$ cat config.mk
export PLATFORM = ihp-sg13g2
export DESIGN_NAME = alu_slice_sequencer
export DESIGN_NICKNAME = d
export VERILOG_FILES = /design/src/rtl/alu_slice_sequencer.sv
export SDC_FILE = /design/constraint.sdc
export NUM_CORES = 1
export LEC_CHECK = 0
export BUFFER_PORTS_ARGS = -buffer_cell sg13g2_buf_1
export CAP_MARGIN = 20
export CORE_ASPECT_RATIO = 1.5
export CORE_UTILIZATION = 25
export DETAILED_ROUTE_END_ITERATION = 16
export GPL_TIMING_DRIVEN = 0
export PLACE_DENSITY = 0.45
export SLEW_MARGIN = 20
export SYNTH_ARGS = -nofsm -noshare
export SYNTH_HDL_FRONTEND = slang
export SYNTH_SLANG_ARGS = --single-unit
$ cat constraint.sdc
create_clock -name clk -period 1.32 [get_ports clk]
set_input_delay 0.198 -clock clk [delete_from_list [all_inputs] [get_ports clk]]
set_output_delay 0.198 -clock clk [all_outputs]
set_load 0.05 [all_outputs]
$ cat src/rtl/alu_slice_sequencer.sv
// alu_slice_sequencer: runs a WIDTH-bit bitwise logic op through a SLICE-bit
// combinational slice unit, one slice per clock, least-significant slice first.
module alu_slice_sequencer #(
    parameter int unsigned WIDTH = 32,
    parameter int unsigned SLICE = 4
) (
    input  logic             clk,
    input  logic             reset,
    input  logic             start,
    input  logic [1:0]       op,
    input  logic [WIDTH-1:0] a,
    input  logic [WIDTH-1:0] b,
    output logic             ready,
    output logic             busy,
    output logic             done,
    output logic [WIDTH-1:0] result,
    output logic             zero,
    output logic [1:0]       slice_op,
    output logic [SLICE-1:0] slice_x,
    output logic [SLICE-1:0] slice_y,
    input  logic [SLICE-1:0] slice_f
);

    localparam int unsigned NSLICES = WIDTH / SLICE;
    localparam int unsigned IDX_W   = (NSLICES > 1) ? $clog2(NSLICES) : 1;
    localparam logic [IDX_W-1:0] LAST_IDX = IDX_W'(NSLICES - 1);

    typedef enum logic [1:0] {
        S_IDLE = 2'd0,
        S_RUN  = 2'd1,
        S_DONE = 2'd2
    } state_t;

    state_t             r_state;
    state_t             w_next_state;
    logic [IDX_W-1:0]   r_idx;
    logic [WIDTH-1:0]   r_a;
    logic [WIDTH-1:0]   r_b;
    logic [1:0]         r_op;
    logic [WIDTH-1:0]   r_acc;
    logic               w_last;

    assign w_last = (r_idx == LAST_IDX);

    // State register
    always_ff @(posedge clk) begin
        if (reset) begin
            r_state <= S_IDLE;
        end else begin
            r_state <= w_next_state;
        end
    end

    // Next-state logic: accept in IDLE, walk all slices in RUN, one DONE cycle
    always_comb begin
        w_next_state = r_state;
        case (r_state)
            S_IDLE:  if (start)  w_next_state = S_RUN;
            S_RUN:   if (w_last) w_next_state = S_DONE;
            S_DONE:  w_next_state = S_IDLE;
            default: w_next_state = S_IDLE;
        endcase
    end

    // Output decode: handshake flags and slice-unit drive (zero outside RUN)
    always_comb begin
        ready    = 1'b0;
        busy     = 1'b0;
        done     = 1'b0;
        slice_op = 2'b00;
        slice_x  = '0;
        slice_y  = '0;
        case (r_state)
            S_IDLE: ready = 1'b1;
            S_RUN: begin
                busy     = 1'b1;
                slice_op = r_op;
                slice_x  = r_a[r_idx*SLICE +: SLICE];
                slice_y  = r_b[r_idx*SLICE +: SLICE];
            end
            S_DONE:  done = 1'b1;
            default: ;
        endcase
    end

    // Datapath: operand latch, per-slice accumulation, result/zero publish
    always_ff @(posedge clk) begin
        if (reset) begin
            r_idx  <= '0;
            r_a    <= '0;
            r_b    <= '0;
            r_op   <= 2'b00;
            r_acc  <= '0;
            result <= '0;
            zero   <= 1'b1;
        end else begin
            case (r_state)
                S_IDLE: begin
                    if (start) begin
                        r_a   <= a;
                        r_b   <= b;
                        r_op  <= op;
                        r_idx <= '0;
                        r_acc <= '0;
                    end
                end
                S_RUN: begin
                    r_acc[r_idx*SLICE +: SLICE] <= slice_f;
                    if (!w_last) begin
                        r_idx <= r_idx + IDX_W'(1);
                    end
                end
                S_DONE: begin
                    result <= r_acc;
                    zero   <= (r_acc == '0);
                end
                default: ;
            endcase
        end
    end

endmodule

==> results of run 1 <==
-- cell families after synthesis --
kind of cell	Yosys count	synth area share (%)
buf+inv	62	6.08
compound gates	147	11.7
simple gates	314	21.4
other cells	1	0.0607
flops	136	55.7
mux	16	5.10
-- cell type report --
cell class                      instances  area [sq um]
Inverter                                4          32.7
Sequential cell                       136          6660
Fill cell                            3043         30000
Clock buffer                           49          1500
Timing Repair Buffer                  219          2440
Multi-Input combinational cell        477          4650
Tie cell                              136           987
Clock inverter                          8          43.5
Buffer                                 57           813
-- what timing repair did --
item                                    in CTS  in global routing
hold buffers                                53                  0
pin swaps                                   11                  5
resized for setup                           87                 20
endpoints found under the setup margin      88                 68
cloned                                       0                  0
hold endpoints to repair                    53                  0
setup buffers                                8                  0
-- metrics by stage --
step           util (%)  std cells  setup TNS [ps]  worst slack (ps)  cell area [sq um]
6_report           36.4       1086           -1240              -180              17100
5_1_grt            36.4       1086           -1850              -246              17100
4_1_cts            36.3       1088           -1620              -214              17100
3_5_place_dp       29.9        970          -24460              -458              14100
3_3_place_gp       29.2        924           -4.37             -3.09              13800
2_1_floorplan         -        811               0               152              12900
-- final timing paths --
path,start,to,slack [ps],cells after the start
max,r_idx[0],slice_x[0],-180,7
min,b[8],r_b[8],10,3
max reg2reg,r_state[0],r_acc[27],110,8
min reg2reg,result[6],result[6],290,2
-- report_power, final --
part	switching (mW)	total, mW	internal [mW]
sequential	0.0463	5.79	5.74
clock	1.55	5.16	3.61
combinational	0.416	0.829	0.412
total	2.01	11.8	9.76
-- layer usage --
| metal | global-route usage, % | vias to the layer above |
|---|---|---|
| Metal3 | 9.20 | 34 |
| Metal4 | 0.0731 | 0 |
| Metal5 | 0 | - |
| Metal1 | - | 3094 |
| Metal2 | 17.1 | 2540 |
-- placed cells by master, fill, tap and decap left out, types with 2 or more instances in the layout --
| cell type | instances |
|---|---|
| buf_16 | 22 |
| buf_1 | 156 |
| dlygate4sd3_1 | 53 |
| nand4_1 | 2 |
| nor2_1 | 6 |
| a21oi_2 | 20 |
| buf_4 | 5 |
| and2_1 | 2 |
| a22oi_1 | 2 |
| inv_1 | 10 |
| buf_8 | 61 |
| nand2_1 | 234 |
| tiehi | 136 |
| nor4_2 | 2 |
| inv_4 | 2 |
| nor3_2 | 4 |
| or2_1 | 3 |
| nand3_1 | 12 |
| nand3b_1 | 21 |
| mux4_1 | 16 |
| nor4_1 | 8 |
| nand2b_1 | 3 |
| a21oi_1 | 123 |
| nand2_2 | 12 |
| buf_2 | 28 |
| dfrbpq_1 | 135 |
| o21ai_1 | 2 |
-- worst register-to-register path, stage by stage, from the launching register on --
cell and delay [ps]:
dfrbpq_1 210, nor2_2 80, nand2_1 40, buf_2 90
buf_2 160, buf_8 110, buf_1 160, nand3b_1 150
a21oi_2 80
-- state kept, by name (all words and copies together) (netlist names) --
| signal | count |
|---|---|
| r_b | 32 |
| r_idx | 3 |
| zero | 1 |
| r_op | 2 |
| result | 32 |
| r_state | 2 |
| r_acc | 32 |
| r_a | 32 |
==> summary.txt, run 1 <==
Setup path
  • CP max stage cell: mux4_1
  • Bufs and invs on worst path: 4
  • Critical path, cell by cell: buf_8 -> buf_16 -> buf_16 -> mux4_1 -> nand2_2 -> a21oi_2 -> buf_8
  • Crit Path Class: flop to output port
  • Top delay family on crit path: buffers and inverters
  • CP Data Arrival Time: 1300 ps
  • CP endpoint kind: output port
  • Required @ worst endpoint: 1120 ps
  • Critical-path maximum fanout: 8
  • CP startpoint kind: flop
  • Worst path max stage delay: 230 ps

Clock network
  • Worst-skew pair later-pin latency: 370 ps
  • CTS Root Cell: buf_8
  • Worst-path clk slew: 30 ps
  • CTS tree: done
  • H-tree depth: 5
  • Num CTS Buffers: 49
  • Longest Clk Path Bufs: 3
  • Clock sink count: 136

Global routing
  • Largest net degree at the start of global routing: 17
  • Initial antenna violation count: 0
  • Vias in the first global route: 6211
  • Gr usage total: 6.41%
  • Gr ovfl total: 0
  • First-pass GRT wire length: 45.9 mm

Worst hold path
  • HP Class: input port to flop

Timing
  • Min Tclk post-route: 1500 ps
  • Hold Violations, Final: 0
  • Tcrit/Tclk final: 114%
  • Worst Clk Skew: 4.92 ps
  • Worst slew pin tran: 372 ps
  • Max-fanout violation count: 1
  • Max Clk Rate: 667 MHz
  • Worst hold slack: 14.3 ps
  • Final setup violation count: 8
  • Final WS setup: -180 ps
  • RSZ-0062 raised after global routing: true
  • Max_slew headroom: 85.2%
  • Final Max Tran Viols: 0

Routing
  • WL Metal4: 238 um
  • Final WL: 30.5 mm
  • Vias/cell: 5.22
  • Post-DRT Antenna Nets: 0
  • Routed length on Metal3: 12.2 mm
  • Highest routed layer: Metal4
  • Total number of vias: 5668
  • Detailed Route Iter0 Violations: 230
  • DR pass1 iterations: 4
  • WL per Instance: 28.1 um
  • Drt drc: 0
  • Metal2 WL: 18.1 mm

Floorplan
  • Die area: 0.0647 sq mm
  • Initial Util: 25.4%
  • Die height: 303 um
  • TAP cells: 0
  • Die width: 214 um
  • Site row count: 70
  • Core Footprint: 0.0471 sq mm
  • Num ports: 119

Yosys
  • Synth warnings: 1
  • Synth top area cells: dfrbpq_1, nand2_1, a21oi_1
  • Avg Inst Size Synth: 17.7 sq um
  • Ys flop type: dfrbpq_1
  • Yosys reg bits: 136
  • Most instantiated cells after synthesis: nand2_1, dfrbpq_1, a21oi_1
  • Most numerous cell in the Yosys netlist: nand2_1
  • Area share of the largest cell type after synthesis: 55.7%
  • Cells after synthesis: 676
  • Largest area contributor in the netlist: dfrbpq_1
  • Mapped Area: 0.0120 sq mm
  • Synth unique cells: 30
  • Seq/Total Area, Yosys: 55.7%

Cells and area
  • Layout cell share with drive strength beyond 1: 14.7%
  • Final nets: 1153
  • P&R area growth vs syn: 43.3%
  • Ant. Diodes: 0

Power and ir drop
  • VDD IR max: 0.0146 V
  • Leakage: 1970 nW
  • Power Total: 11.8 mW
  • PD cells: 687 mW/mm^2

Place
  • Detail Placement HPWL: 23.9 mm
  • Routability congestion estimate: 0.491
  • Buffers on Ports: 113

Status
  • Outcome: finished with violations
  • Failing checks: fanout limit, setup timing

Job
  • Max-cap viol count: 0
No activity file was read; power rests on OpenSTA's default activity.
==> run 2: changes to the inputs <==
==> constraint.sdc (replaced) <==
create_clock -name clk -period 1.32 [get_ports clk]
set_input_delay 0.198 -clock clk [delete_from_list [all_inputs] [get_ports clk]]
set_output_delay 0.198 -clock clk [all_outputs]
set_load 0.1 [all_outputs]
==> run 2 against run 1 <==
  * The run still ends with fanout limit, setup timing unresolved
  * Count of clock-buffer cells in the layout did not move
  * Final area increased by 1.7%
  * Hold slack improved by 2.2 ps
  * Sequential cell count did not move
  * Global-route usage is essentially flat
  * Routed wire length rose by 0.15%
  * Sequential power is essentially flat
  * Sequential share of layout area decreased by 0.65 points
==> summary.txt, run 2 (synthesis results as in run 1) <==
Status
  • Outcome: finished with violations
  • Failing checks: fanout limit, setup timing

Cells and area
  • Final nets: 1167
  • Fill count: 3025
  • Most common cell after layout, fill and taps aside: nand2_1
  • P&R area growth vs syn: 45.7%
  • Ant. Diodes: 0
  • Most frequent cells in the layout: nand2_1, buf_1, tiehi, dfrbpq_1, a21oi_1
  • Layout cell share with drive strength beyond 1: 15.1%
  • Post-route cell area: 0.0174 sq mm
  • Post-route core utilization: 37.0%
  • Post-Layout Cell Count: 1100

Routing
  • Final WL: 30.5 mm
  • Routed length on Metal3: 12.2 mm
  • DR pass1 iterations: 4
  • Post-DRT Antenna Nets: 0
  • Total number of vias: 5742
  • Drt drc: 0
  • Vias/cell: 5.22
  • WL Metal4: 229 um
  • WL per Instance: 27.8 um
  • Metal2 WL: 18.1 mm
  • Detailed Route Iter0 Violations: 196

Power and ir drop
  • PD cells: 679 mW/mm^2
  • VDD IR max: 0.00754 V
  • Int Pwr: 9.79 mW
  • Sequential Power Share: 48.8%
  • Leakage: 1960 nW
  • Sw frac: 17.4%
  • Clk pwr share: 43.7%
  • Sw power: 2.06 mW
  • Power Total: 11.8 mW
  • Logic pwr share: 7.5%

Setup path
  • Worst path max stage delay: 210 ps
  • CP startpoint kind: flop
  • CP max stage cell: mux4_1
  • CP Data Arrival Time: 1330 ps
  • FF-to-FF setup slack: 120 ps
  • Bufs and invs on worst path: 4
  • Required @ worst endpoint: 1120 ps
  • Critical path, cell by cell: buf_8 -> buf_16 -> buf_16 -> mux4_1 -> nand2_2 -> a21oi_2 -> buf_8
  • Crit Path Class: flop to output port
  • CP endpoint kind: output port
  • Top delay family on crit path: buffers and inverters
  • Critical-path maximum fanout: 8

Timing
  • Hold Violations, Final: 0
  • Final Max Tran Viols: 0
  • Tcrit/Tclk final: 116%
  • Max_slew headroom: 81.8%
  • TNS Setup: -1340 ps
  • Worst hold slack: 16.6 ps
  • Final WS setup: -206 ps
  • RSZ-0062 raised after global routing: true
  • Final setup violation count: 8
  • Worst Clk Skew: 5.49 ps
  • Worst slew pin tran: 457 ps
  • Max-fanout violation count: 1
  • Min Tclk post-route: 1530 ps
  • Max Clk Rate: 655 MHz

Floorplan
  • Die area: 0.0647 sq mm
  • Initial Util: 25.4%
  • Num ports: 119
  • Die height: 303 um
  • Die width: 214 um
  • Site row count: 70
  • TAP cells: 0
  • Core Footprint: 0.0471 sq mm

Place
  • Detail Placement HPWL: 24.1 mm
  • Number of instances in the placed design: 970
  • Routability congestion estimate: 0.493
  • DP Worst Slack: -594 ps
  • Placement Cell Area: 0.0141 sq mm
  • Buffers on Ports: 113

Global routing
  • First-pass GRT wire length: 45.7 mm
  • Initial antenna violation count: 0
  • Largest net degree at the start of global routing: 17
  • Gr usage total: 6.40%
  • Gr ovfl total: 0
  • Vias in the first global route: 6148

Clock network
  • CTS Root Cell: buf_8
  • Num CTS Buffers: 49
  • Longest Clk Path Bufs: 3
  • H-tree depth: 5
  • Worst-path clk slew: 30 ps
  • CTS tree: done
  • Worst-skew pair later-pin latency: 370 ps
  • Clock sink count: 136

Worst hold path
  • HP Class: input port to flop

Job
  • Max-cap viol count: 0
==> run 2: cell types whose count changed in the layout (fill, tap and decap cells not counted) <==
cell	before	now
buf_1	156	158
buf_16	22	23
buf_2	28	24
buf_4	5	9
buf_8	61	62
dfrbpq_1	135	134
dfrbpq_2	1	2
dlygate4sd3_1	53	63
inv_4	2	0
inv_8	0	2
nand2_1	234	231
nand2_2	12	15
==> run 2: per-layer routing <==
layer	global-route usage [%]	part of all wire [%]
Metal2	16.9	59
Metal3	9.35	40
Metal4	0	0.75
Metal5	0	0
==> run 2: power groups by stage <==
stage	registers (mW)	clock network, mW	logic, mW
CTS	5.79	5.24	0.873
floorplan	5.81	0	0.462
global route	5.79	5.47	0.971
global placement	5.83	0	0.649
detailed placement	5.83	0	0.698
finish	5.79	5.18	0.884
==> run 2: tightest hold or removal path, cell delays in order <==
cell     delay [ps]
buf_1            50
nand2_1          30
a21oi_1          60
==> run 2: path summary, 6_finish.rpt <==
| check | end | start | cells after the start |
|---|---|---|---|
| setup / recovery | slice_x[0] | r_idx[0] | 7 |
| hold / removal | r_b[3] | b[3] | 3 |
| setup reg to reg | r_a[18] | r_state[1] | 9 |
| hold reg to reg | result[16] | result[16] | 2 |
==> run 2: repair_timing <==
action / in CTS / in global routing
resized for setup: 91 / 21
endpoints found under the setup margin: 90 / 85
setup buffers: 5 / 6
hold endpoints to repair: 61 / 2
hold buffers: 61 / 2
pin swaps: 13 / 15
==> run 2: cell type report <==
class	instances	area [sq um]	share of cell area [%]
Sequential cell	136	6670	38.2
Multi-Input combinational cell	477	4660	26.7
Tie cell	136	987	5.66
Inverter	4	47.2	0.271
Clock inverter	8	43.5	0.250
Buffer	57	797	4.57
Clock buffer	49	1500	8.63
Timing Repair Buffer	233	2730	15.7
==> run 3: changes to the inputs <==
==> constraint.sdc (replaced) <==
create_clock -name clk -period 1.81 [get_ports clk]
set_input_delay 0.2715 -clock clk [delete_from_list [all_inputs] [get_ports clk]]
set_output_delay 0.2715 -clock clk [all_outputs]
set_load 0.1 [all_outputs]
==> run 3 against run 2 <==
  * The flow finishes with violations (fanout limit)
  * First-iteration DRC count up 4.6%
  * Largest cell class unchanged
  * Largest power group unchanged
  * Hold slack improved by 52 ps
  * Setup slack better by 320 ps
  * Highest routed layer unchanged
  * Sequential power fell by 27%
  * Cell count is 6.6% lower
  * Die area did not move
  * Register-to-register slack gained 70 ps
  * Clock power decreased by 27%
==> summary.txt, run 3 (synthesis results as in run 1) <==
Status
  • Outcome: finished with violations
  • Failing checks: fanout limit

Routing
  • WL Metal4: 578 um
  • Final WL: 29.9 mm
  • Metal2 WL: 17.2 mm
  • Drt drc: 0
  • WL per Instance: 29.1 um
  • Routed length on Metal3: 12.1 mm
  • Post-DRT Antenna Nets: 0
  • DR pass1 iterations: 4
  • Vias/cell: 5.36
  • Detailed Route Iter0 Violations: 205
  • Total number of vias: 5503

Timing
  • Worst slew pin tran: 468 ps
  • Worst Clk Skew: 5.64 ps
  • Hold Violations, Final: 0
  • RSZ-0062 raised after global routing: false
  • Max_slew headroom: 81.4%
  • Final Max Tran Viols: 0
  • Min Tclk post-route: 1690 ps
  • Worst hold slack: 68.6 ps
  • TNS Setup: 0 ps
  • Tcrit/Tclk final: 93.6%
  • Max-fanout violation count: 1
  • Final setup violation count: 0
  • Final WS setup: 115 ps
  • Max Clk Rate: 590 MHz

Cells and area
  • Fill count: 3127
  • Sequential cell area: 0.00666 sq mm
  • Final nets: 1094
  • Most common cell after layout, fill and taps aside: nand2_1
  • Footprint of the multi-input gates: 0.00459 sq mm
  • Layout cell share with drive strength beyond 1: 12.3%
  • Ant. Diodes: 0
  • Post-Layout Cell Count: 1027
  • P&R area growth vs syn: 32.5%
  • Most frequent cells in the layout: nand2_1, buf_1, dfrbpq_1, tiehi, a21oi_1
  • Post-route cell area: 0.0158 sq mm
  • Post-route core utilization: 33.6%

Setup path
  • Crit Path Class: flop to output port
  • CP Data Arrival Time: 1420 ps
  • Required @ worst endpoint: 1540 ps
  • CP endpoint kind: output port
  • FF-to-FF setup slack: 190 ps
  • CP startpoint kind: flop
  • Critical-path maximum fanout: 8

Global routing
  • Gr usage total: 6.29%
  • Vias in the first global route: 5996
  • Gr ovfl total: 0
  • Largest net degree at the start of global routing: 17
  • Initial antenna violation count: 0
  • First-pass GRT wire length: 44.8 mm

Clock network
  • H-tree depth: 5
  • Worst-path clk slew: 30 ps
  • CTS Root Cell: buf_8
  • CTS Hold Bufs: 0
  • Clock sink count: 136
  • Num CTS Buffers: 49
  • Longest Clk Path Bufs: 3
  • CTS tree: done
  • Worst-skew pair later-pin latency: 370 ps

Place
  • Placement Cell Area: 0.0141 sq mm
  • Detail Placement HPWL: 23.9 mm
  • Buffers on Ports: 113
  • DP Worst Slack: -162 ps
  • Routability congestion estimate: 0.491
  • Number of instances in the placed design: 970

Floorplan
  • Die height: 303 um
  • Initial Util: 25.4%
  • Die width: 214 um
  • TAP cells: 0
  • Num ports: 119
  • Site row count: 70
  • Core Footprint: 0.0471 sq mm
  • Die area: 0.0647 sq mm

Job
  • Max-cap viol count: 0

Worst hold path
  • HP Class: input port to flop

Power and ir drop
  • VDD IR max: 0.0103 V
  • PD cells: 536 mW/mm^2
  • Power Total: 8.49 mW
  • Leakage: 2020 nW
## run 3: cell count changes in the layout (fill, tap and decap cells not counted), moves of 3 or more
cell           previous run  this run
a21oi_1                 123       126
a21oi_2                  20        17
buf_1                   158       167
buf_16                   23        17
buf_2                    24        20
buf_8                    62        52
dlygate4sd3_1            63         0
nand2_1                 231       245
nand2_2                  15         1
## run 3: repair_timing
action | 4_1_cts | 5_1_grt
setup endpoints to repair | 8 | 9
gates resized for setup | 31 | 10
pin swaps | 0 | 0
setup buffers | 0 | 0
## run 3: layout make-up
class,instances,share of cell area [%]
inverters,4,0.149
clock inverters,8,0.275
multi-input cells,477,29.0
clock buffers,49,9.49
plain buffers,58,4.44
flip-flops and latches,136,42.0
repair buffers,159,8.38
tie cells,136,6.23
## run 3: per-layer routing
metal / vias to the layer above / share of wire [%] / global-route usage [%]
Metal5: - / 0 / 0
Metal4: 0 / 1.9 / 0
Metal3: 56 / 41 / 9.18
Metal2: 2470 / 57 / 16.7
Metal1: 2977 / - / -
## run 3: worst max-delay path, stage by stage, from the launching register on
cell and delay (ps):
dfrbpq_1 200, nand2b_1 90, buf_2 150, inv_2 130, buf_2 130, buf_1 350
## run 3: worst paths after layout
path               from  cells past startpoint         to
max reg2reg  r_state[1]                      9    r_a[27]
min reg2reg   result[6]                      2  result[6]
max          r_state[0]                      5       done
min               b[22]                      3    r_b[22]
## run 3: report_power, final
part           switching [mW]  internal (mW)
Clock                    1.13           2.63
Combinational           0.303          0.210
Sequential             0.0333           4.18
Total                    1.47           7.02
